==> src/rtl/hs_rr_arbiter.sv <==
// rtl/hs_rr_arbiter.sv - round-robin NUM_IN:1 valid/ready arbiter with one registered output stage
// Optional packet lock (grant held until last) is built when HS_RR_ARBITER_LOCK_EN is defined.
module hs_rr_arbiter #(
  parameter int NUM_IN = 4,
  parameter int DATA_W = 64,
  parameter int SRC_W  = 2
) (
  input  logic                     clk,
  input  logic                     rst,
  input  logic [NUM_IN-1:0]        rx_hs_valid,
  output logic [NUM_IN-1:0]        rx_hs_ready,
  input  logic [NUM_IN*DATA_W-1:0] rx_hs_data,
`ifdef HS_RR_ARBITER_LOCK_EN
  input  logic [NUM_IN-1:0]        rx_hs_last,
  output logic                     tx_hs_last,
`endif
  input  logic                     tx_hs_ready,
  output logic                     tx_hs_valid,
  output logic [DATA_W-1:0]        tx_hs_data,
  output logic [SRC_W-1:0]         tx_hs_src
);

  logic              adv;
  logic [SRC_W-1:0]  rr_ptr;
  logic [NUM_IN-1:0] eligible;
  logic              found;
  logic [SRC_W-1:0]  grant_idx;
  logic [SRC_W-1:0]  scan;
  logic [DATA_W-1:0] sel_data;
  logic              xfer;

  assign adv  = !tx_hs_valid || tx_hs_ready;
  assign xfer = adv && found;

`ifdef HS_RR_ARBITER_LOCK_EN
  localparam logic [0:0] ST_IDLE   = 1'b0;
  localparam logic [0:0] ST_LOCKED = 1'b1;

  logic [0:0]       state;
  logic [SRC_W-1:0] lock_idx;

  // While a packet is in flight only its owner may be granted.
  always_comb begin
    eligible = rx_hs_valid;
    if (state == ST_LOCKED) begin
      eligible = rx_hs_valid & (NUM_IN'(1) << lock_idx);
    end
  end

  always_ff @(posedge clk or negedge rst) begin
    if (!rst) begin
      state      <= ST_IDLE;
      lock_idx   <= '0;
      tx_hs_last <= 1'b0;
    end else if (xfer) begin
      tx_hs_last <= rx_hs_last[grant_idx];
      if (state == ST_IDLE) begin
        if (!rx_hs_last[grant_idx]) begin
          state    <= ST_LOCKED;
          lock_idx <= grant_idx;
        end
      end else if (rx_hs_last[grant_idx]) begin
        state <= ST_IDLE;
      end
    end
  end
`else
  assign eligible = rx_hs_valid;
`endif

  // Scan starts just past the last winner, so the last winner has lowest priority.
  always_comb begin
    found     = 1'b0;
    grant_idx = '0;
    scan      = '0;
    for (int k = 1; k <= NUM_IN; k++) begin
      scan = SRC_W'((int'(rr_ptr) + k) % NUM_IN);
      if (!found && eligible[scan]) begin
        found     = 1'b1;
        grant_idx = scan;
      end
    end
  end

  always_comb begin
    rx_hs_ready = '0;
    if (xfer) begin
      rx_hs_ready[grant_idx] = 1'b1;
    end
  end

  assign sel_data = rx_hs_data[int'(grant_idx)*DATA_W +: DATA_W];

  always_ff @(posedge clk or negedge rst) begin
    if (!rst) begin
      tx_hs_valid <= 1'b0;
      tx_hs_data  <= '0;
      tx_hs_src   <= '0;
      rr_ptr      <= SRC_W'(NUM_IN - 1);
    end else if (adv) begin
      tx_hs_valid <= found;
      if (found) begin
        tx_hs_data <= sel_data;
        tx_hs_src  <= grant_idx;
        rr_ptr     <= grant_idx;
      end
    end
  end

endmodule

==> config.mk <==
export PLATFORM = ihp-sg13g2
export DESIGN_NAME = hs_rr_arbiter
export DESIGN_NICKNAME = d
export VERILOG_FILES = /design/src/rtl/hs_rr_arbiter.sv
export SDC_FILE = /design/constraint.sdc
export NUM_CORES = 1
export LEC_CHECK = 0
export BUFFER_PORTS_ARGS = -buffer_cell sg13g2_buf_4
export CAP_MARGIN = 40
export CORE_MARGIN = 20
export CORE_UTILIZATION = 45
export CTS_CLUSTER_DIAMETER = 120
export DETAILED_ROUTE_END_ITERATION = 10
export PLACE_DENSITY = 0.81
export SLEW_MARGIN = 20
export SYNTH_ARGS = -nofsm -noshare
export SYNTH_HDL_FRONTEND = slang
export SYNTH_SLANG_ARGS = --single-unit
==> constraint.sdc <==
create_clock -name clk -period 1.4 [get_ports clk]
set_input_delay 0.21 -clock clk [delete_from_list [all_inputs] [get_ports clk]]
set_output_delay 0.21 -clock clk [all_outputs]
set_load 0.05 [all_outputs]
==> impl_metrics.json, run 1 <==
{
  "cts_tree": "done",
  "synth_comb_area_leader": "compound AO/OA/AOI/OAI gates",
  "netlist.area_leader.share_pct": 29.70,
  "startpoint_type": "register",
  "area_delta_synth_final_pct": 51.23,
  "yosysTopAreaCell": "dfrbpq_1",
  "grtUsageTotal_pct": 11.98,
  "syn_nets": 1127,
  "timing.max_cap.violations": 0,
  "critPathArrivalTime_ns": 1.16,
  "cts_sinks": 69,
  "routed_wl_um": 36440,
  "diodes": 0,
  "drive_above_1_share_pct": 31.66,
  "synth_compound_area_share_pct": 22.13,
  "slowest_delay_ns": 0.22,
  "drtAntennaViolNets": 0,
  "num_rows": 41,
  "h-tree-depth": 4,
  "clkTransAtPathRegs_ns": 0.03,
  "grt_pass1_vias": 7442,
  "netlist-cell-type-count": 27,
  "viasPerCell": 5.648,
  "drc_errors": 0,
  "cts_buffers": 17,
  "synth_area_leaders": "dfrbpq_1 30%, o21ai_1 13%, mux2_1 10%",
  "crit_type": "reg -> out",
  "crit_fanout": 8,
  "fin_crit_sh_pct": 98.17,
  "cp_slowest_cell": "dfrbpq_2",
  "final_cell_mix": "340 x buf_4, 163 x o21ai_1, 135 x inv_1",
  "num_vias": 7314,
  "dr.pass1.iters": 5,
  "leakage_nw": 620.0,
  "report.final.slew_viol_count": 0,
  "fin_crit_ns": 1.374,
  "placedCellCount": 1243,
  "grt_overflow": 0,
  "ff2ff_setup_slack_ns": 0.07,
  "dpl_cell_area_sq_mm": 0.01614,
  "hold_path.class": "in -> async",
  "gp_congestion": 0.6080,
  "cts_root_buf": "buf_8",
  "relSlewSlack_pct": 90.69,
  "worst_slew_pin_slew_ns": 0.2335,
  "yosysWarnings": 1,
  "ys_seq_area_share_pct": 29.70,
  "cp_cell_sequence": "nand2_2, o21ai_1, a221oi_1, buf_2, and2_2, buf_8",
  "nWellTaps": 0,
  "antenna_found_initial": 0,
  "post-route-util_pct": 70.10,
  "core_area_sq_mm": 0.02455,
  "hold_buffers": 0,
  "synthSimpleGateAreaFrac_pct": 20.98,
  "drv_fanout": 1,
  "initial_core_util_pct": 46.36,
  "final_nets": 1549,
  "drt_iter0_drc": 493,
  "end_kind": "output pin",
  "fin_area_sq_mm": 0.01721,
  "cts_buffer_depth": 2,
  "finalHoldViolations": 0,
  "stdcell_count": 1295,
  "avgSynthCellArea_sq_um": 13.17,
  "synth-xor-area-share_pct": 0,
  "synth_mux_area_share_pct": 10.20,
  "synth_cells": 864,
  "finalPower_mw": 9.909,
  "die_y_um": 199.0,
  "worstPathRequired_ns": 1.19,
  "top_level_ports": 334,
  "synth_area_sq_mm": 0.01138,
  "floorplan.die_area_sq_mm": 0.03961,
  "setup_viol": 0,
  "grt_first_pass_wirelength_um": 53180,
  "powerDensity_mw_per_mm2": 575.8,
  "fin_skew_ns": 0.004124,
  "vdd_drop_max_uv": 7737,
  "hold_slack_ns": 0.1435,
  "final_common_cell": "buf_4",
  "violations": "fanout limit",
  "synth-seq-cells": 69,
  "rsz0062_at_grt": "yes",
  "dp_hpwl_um": 30390,
  "die_w_um": 199.0,
  "clock_latency_ns": 0.29,
  "wl_per_cell_um": 28.14,
  "max_clock_freq_ghz": 0.7276,
  "status": "finished with violations",
  "grt_start_max_net_pins": 17,
  "port_buffers": 333
}
## routing by layer
metal   vias up  global-route usage (%)  wire, um  part of all wire (%)
Metal5        -                       0        20                 0.055
Metal1     3770                       -         -                     -
Metal3      219                   19.18     16420                    45
Metal2     3323                   29.72     18450                    51
Metal4        2                  0.2150      1547                   4.2
## state kept, by name, indices dropped and copies added, names as in the netlist
name / count
tx_hs_data: 64
tx_hs_src: 2
rr_ptr: 2
tx_hs_valid: 1
## layout make-up
class                      count  area, sq um
timing repair buffer         479         6245
clock buffer                  17        749.3
fill                        1204         7339
inverter                     125        682.2
clock inverter                11        59.88
multi-input combinational    594         6091
sequential                    69         3382
## through the flow
| stage | TNS (ns) | worst slack (ns) |
|---|---|---|
| after floorplan | 0 | 0.01696 |
| after global placement | 0 | 0.0001399 |
| after detailed placement | -0.7029 | -0.05299 |
| after CTS | 0 | 0.008835 |
| after global routing | -0.1139 | -0.04951 |
| final | 0 | 0.02566 |
## power breakdown
part           switching, mW  internal (mW)  total [mW]
combinational           2.17           1.84        4.01
sequential             0.178           3.23        3.41
clock                  0.759           1.73        2.49
## cells in the mapped netlist (all sizes together)
cell and instances:
and2 41, inv 125, or2 1, nor2 56, a221oi 26, nand2 45, nor2b 26, a21oi 32
nand3b 2, nor3 41, dlygate4sd1 1, o21ai 163, a21o 28, buf 75, or3 1, dfrbpq 69
nand3 25, mux2 64, nand2b 43
## worst max-delay path: cells and delay by family, from the launching register on
family | cells | cell delay (ns)
buf+inv | 2 | 0.23
simple gates | 2 | 0.18
flops | 1 | 0.22
compound gates | 2 | 0.23
## path summary, 6_finish.rpt
check,from,end,depth (start not counted)
worst max-delay path,rr_ptr[0],rx_hs_ready[2],6
worst min-delay path,rst,tx_hs_data[44],1
worst max register to register,rr_ptr[0],tx_hs_data[13],8
worst min register to register,tx_hs_src[0],tx_hs_src[0],2
max in group asynchronous,rst,tx_hs_data[2],3
min in group clk,rx_hs_data[97],tx_hs_data[33],4
## timing repair
action | CTS | global route
setup endpoints to repair | 8 | 42
gates resized for setup | 7 | 14
pin swaps | 2 | 5
setup buffers | 5 | 19
## cell families (layout without fill, tap and decap cells)
| group | count (synthesis) | count (layout) |
|---|---|---|
| DFF | 69 | 69 |
| muxes | 64 | 64 |
| AOI/OAI and AO/OA | 249 | 249 |
| buffers and inverters | 201 | 632 |
| and+or+nand+nor | 281 | 281 |
No activity file was read; power rests on OpenSTA's default activity.
==> run 2, diff against run 1 <==
- ABC_AREA: not set -> 1
- PLACE_DENSITY: 0.81 -> 0.84
==> impl_metrics.json, run 2 <==
{
  "status": "finished with violations",
  "violations": "fanout limit, setup timing",
  "gp_congestion": 0.6403,
  "report.final.slew_viol_count": 0,
  "hold_path.class": "in -> async",
  "cp.depth": 15,
  "yosysTopAreaCell": "dfrbpq_1",
  "grt_first_pass_wirelength_um": 49820,
  "area_delta_synth_final_pct": 79.12,
  "routed_wl_um": 35690,
  "num_vias": 6837,
  "cts_buffer_depth": 2,
  "fin_skew_ns": 0.006440,
  "crit_type": "reg -> out",
  "initial_core_util_pct": 46.20,
  "startpoint_type": "register",
  "drtAntennaViolNets": 0,
  "fin_crit_sh_pct": 123.3,
  "setup_viol": 68,
  "drive_above_1_share_pct": 50.24,
  "max_clock_freq_ghz": 0.5792,
  "r2r_start": "rr_ptr[0]",
  "dr.pass1.iters": 5,
  "syn_nets": 1009,
  "top_level_ports": 334,
  "diodes": 0,
  "rsz0062_at_grt": "yes",
  "antenna_found_initial": 0,
  "grt_pass1_vias": 6704,
  "yosysWarnings": 1,
  "cts_sinks": 69,
  "yosysMostFrequentCell": "nand3_1",
  "die_y_um": 186.9,
  "dp_hpwl_um": 29110,
  "num_rows": 38,
  "cp_cell_sequence": "buf_8, nand2_2, nand2_2, buf_1, inv_2, nand2_2, nand3_1, nand2_1, nand2_2, nand2_2, buf_8, nor2_2, inv_2, nor2_2, buf_8",
  "h-tree-depth": 4,
  "stdcell_count": 1232,
  "reg2reg_depth": 18,
  "end_kind": "output pin",
  "final_cell_mix": "342 x buf_4, 198 x nand3_1, 93 x buf_1",
  "cts_tree": "done",
  "worstPathRequired_ns": 1.19,
  "reg.largest.list": "tx_hs_data (64), rr_ptr (2), tx_hs_src (2)",
  "wl_per_cell_um": 28.97,
  "avgSynthCellArea_sq_um": 13.02,
  "critPathArrivalTime_ns": 1.52,
  "synth_area_leaders": "dfrbpq_1 35%, nand3_1 18%, nor2b_1 8.5%",
  "grt_start_max_net_pins": 17,
  "clock_latency_ns": 0.30,
  "crit_fanout": 4,
  "post-route-util_pct": 82.76,
  "ys_seq_area_share_pct": 34.79,
  "synth-seq-cells": 69,
  "die_w_um": 186.9,
  "clkTransAtPathRegs_ns": 0.03,
  "cts_buffers": 17,
  "drt_iter0_drc": 472,
  "cp_common_cell": "nand2_2",
  "floorplan.die_area_sq_mm": 0.03495,
  "finalHoldViolations": 0,
  "netlist.area_leader.share_pct": 34.79,
  "fin_crit_ns": 1.727,
  "drc_errors": 0,
  "top_register": "tx_hs_data",
  "timing.max_cap.violations": 0,
  "grt_overflow": 0,
  "nWellTaps": 0,
  "ys_top_cells_by_count": "198 x nand3_1, 91 x nor2b_1, 73 x nor2_1, 69 x dfrbpq_1, 64 x nand2_1",
  "synth_area_sq_mm": 0.009716,
  "cp-startpoint": "rr_ptr[0]",
  "viasPerCell": 5.550,
  "relSlewSlack_pct": 91.25,
  "final_nets": 1486,
  "slowest_delay_ns": 0.21,
  "placedCellCount": 1186,
  "cp_slowest_cell": "dfrbpq_2",
  "drv_fanout": 1,
  "cp_top_family": "simple AND/OR/NAND/NOR gates",
  "netlist-cell-type-count": 23,
  "port_buffers": 333,
  "worst_slew_pin_slew_ns": 0.2193,
  "cts_root_buf": "buf_8",
  "synth_ff_type": "dfrbpq_1",
  "cp.buffers_inverters": 6,
  "synth_cells": 746,
  "fin_ws_ns": -0.3267,
  "hold_slack_ns": 0.1212,
  "core_area_sq_mm": 0.02103,
  "final_common_cell": "buf_4",
  "largest_reg_flops": 64,
  "grtUsageTotal_pct": 12.96
}
-- run 2: cell type report --
cell class              instances  area (sq um)
clock buffers                  17         749.3
clock inverters                11         59.88
fillers                       805          3625
inverters                      15         108.9
multi-input cells             604          5757
flip-flops and latches         69          3382
repair buffers                516          7347
-- run 2: worst register-to-register path, delay by kind of cell (launching register included) --
kind / cells / stage delay, ns
AND/OR/NAND/NOR: 10 / 0.67
buffers and inverters: 7 / 0.65
flip-flops: 1 / 0.21
AO/OA/AOI/OAI: 1 / 0.07
-- run 2: through the flow --
step           TNS (ns)  setup WS, ns  cell area [sq um]
6_report         -18.08       -0.3267              17400
5_1_grt          -24.98       -0.4318              17400
4_1_cts          -14.07       -0.3091              16830
3_5_place_dp     -12.09       -0.2987              15710
3_3_place_gp     -9.650       -0.2102              15700
2_1_floorplan  -0.01064     -0.006681               9787
-- run 2: cell families (layout without fill, tap and decap cells) --
kind of cell           count (synthesis)  after routing  synth area share, %
AND/OR/NAND/NOR                      556            556                51.65
buffers and inverters                 73            559                8.235
XOR/XNOR                               2              2               0.2988
AO/OA/AOI/OAI                         46             46                5.023
flip-flops                            69             69                34.79
-- run 2: path summary, 6_finish.rpt --
path | endpoint | slack [ns]
max | rx_hs_ready[2] | -0.33
min | tx_hs_data[22] | 0.12
max reg2reg | tx_hs_data[27] | -0.32
min reg2reg | tx_hs_src[0] | 0.30
max in group asynchronous | tx_hs_data[34] | 0.81
min in group clk | tx_hs_valid | 0.16
-- run 2: routing by layer --
metal   track usage, %  routed length, um  part of all wire, %  vias to the layer above
Metal5               0                 48                 0.13                        -
Metal4               0               1228                  3.4                        6
Metal3           21.33              16420                   46                      208
Metal2           31.59              17990                   50                     3151
Metal1               -                  -                    -                     3472
-- run 2: repair_timing --
item,CTS,global route
endpoints found under the setup margin,69,70
setup buffers,8,11
hold buffers,0,0
gates resized for setup,40,82
pin swaps,7,11
Power of run 2 is not shown: default switching activity piles up to over one toggle a cycle in this logic, so the estimate is an artifact.
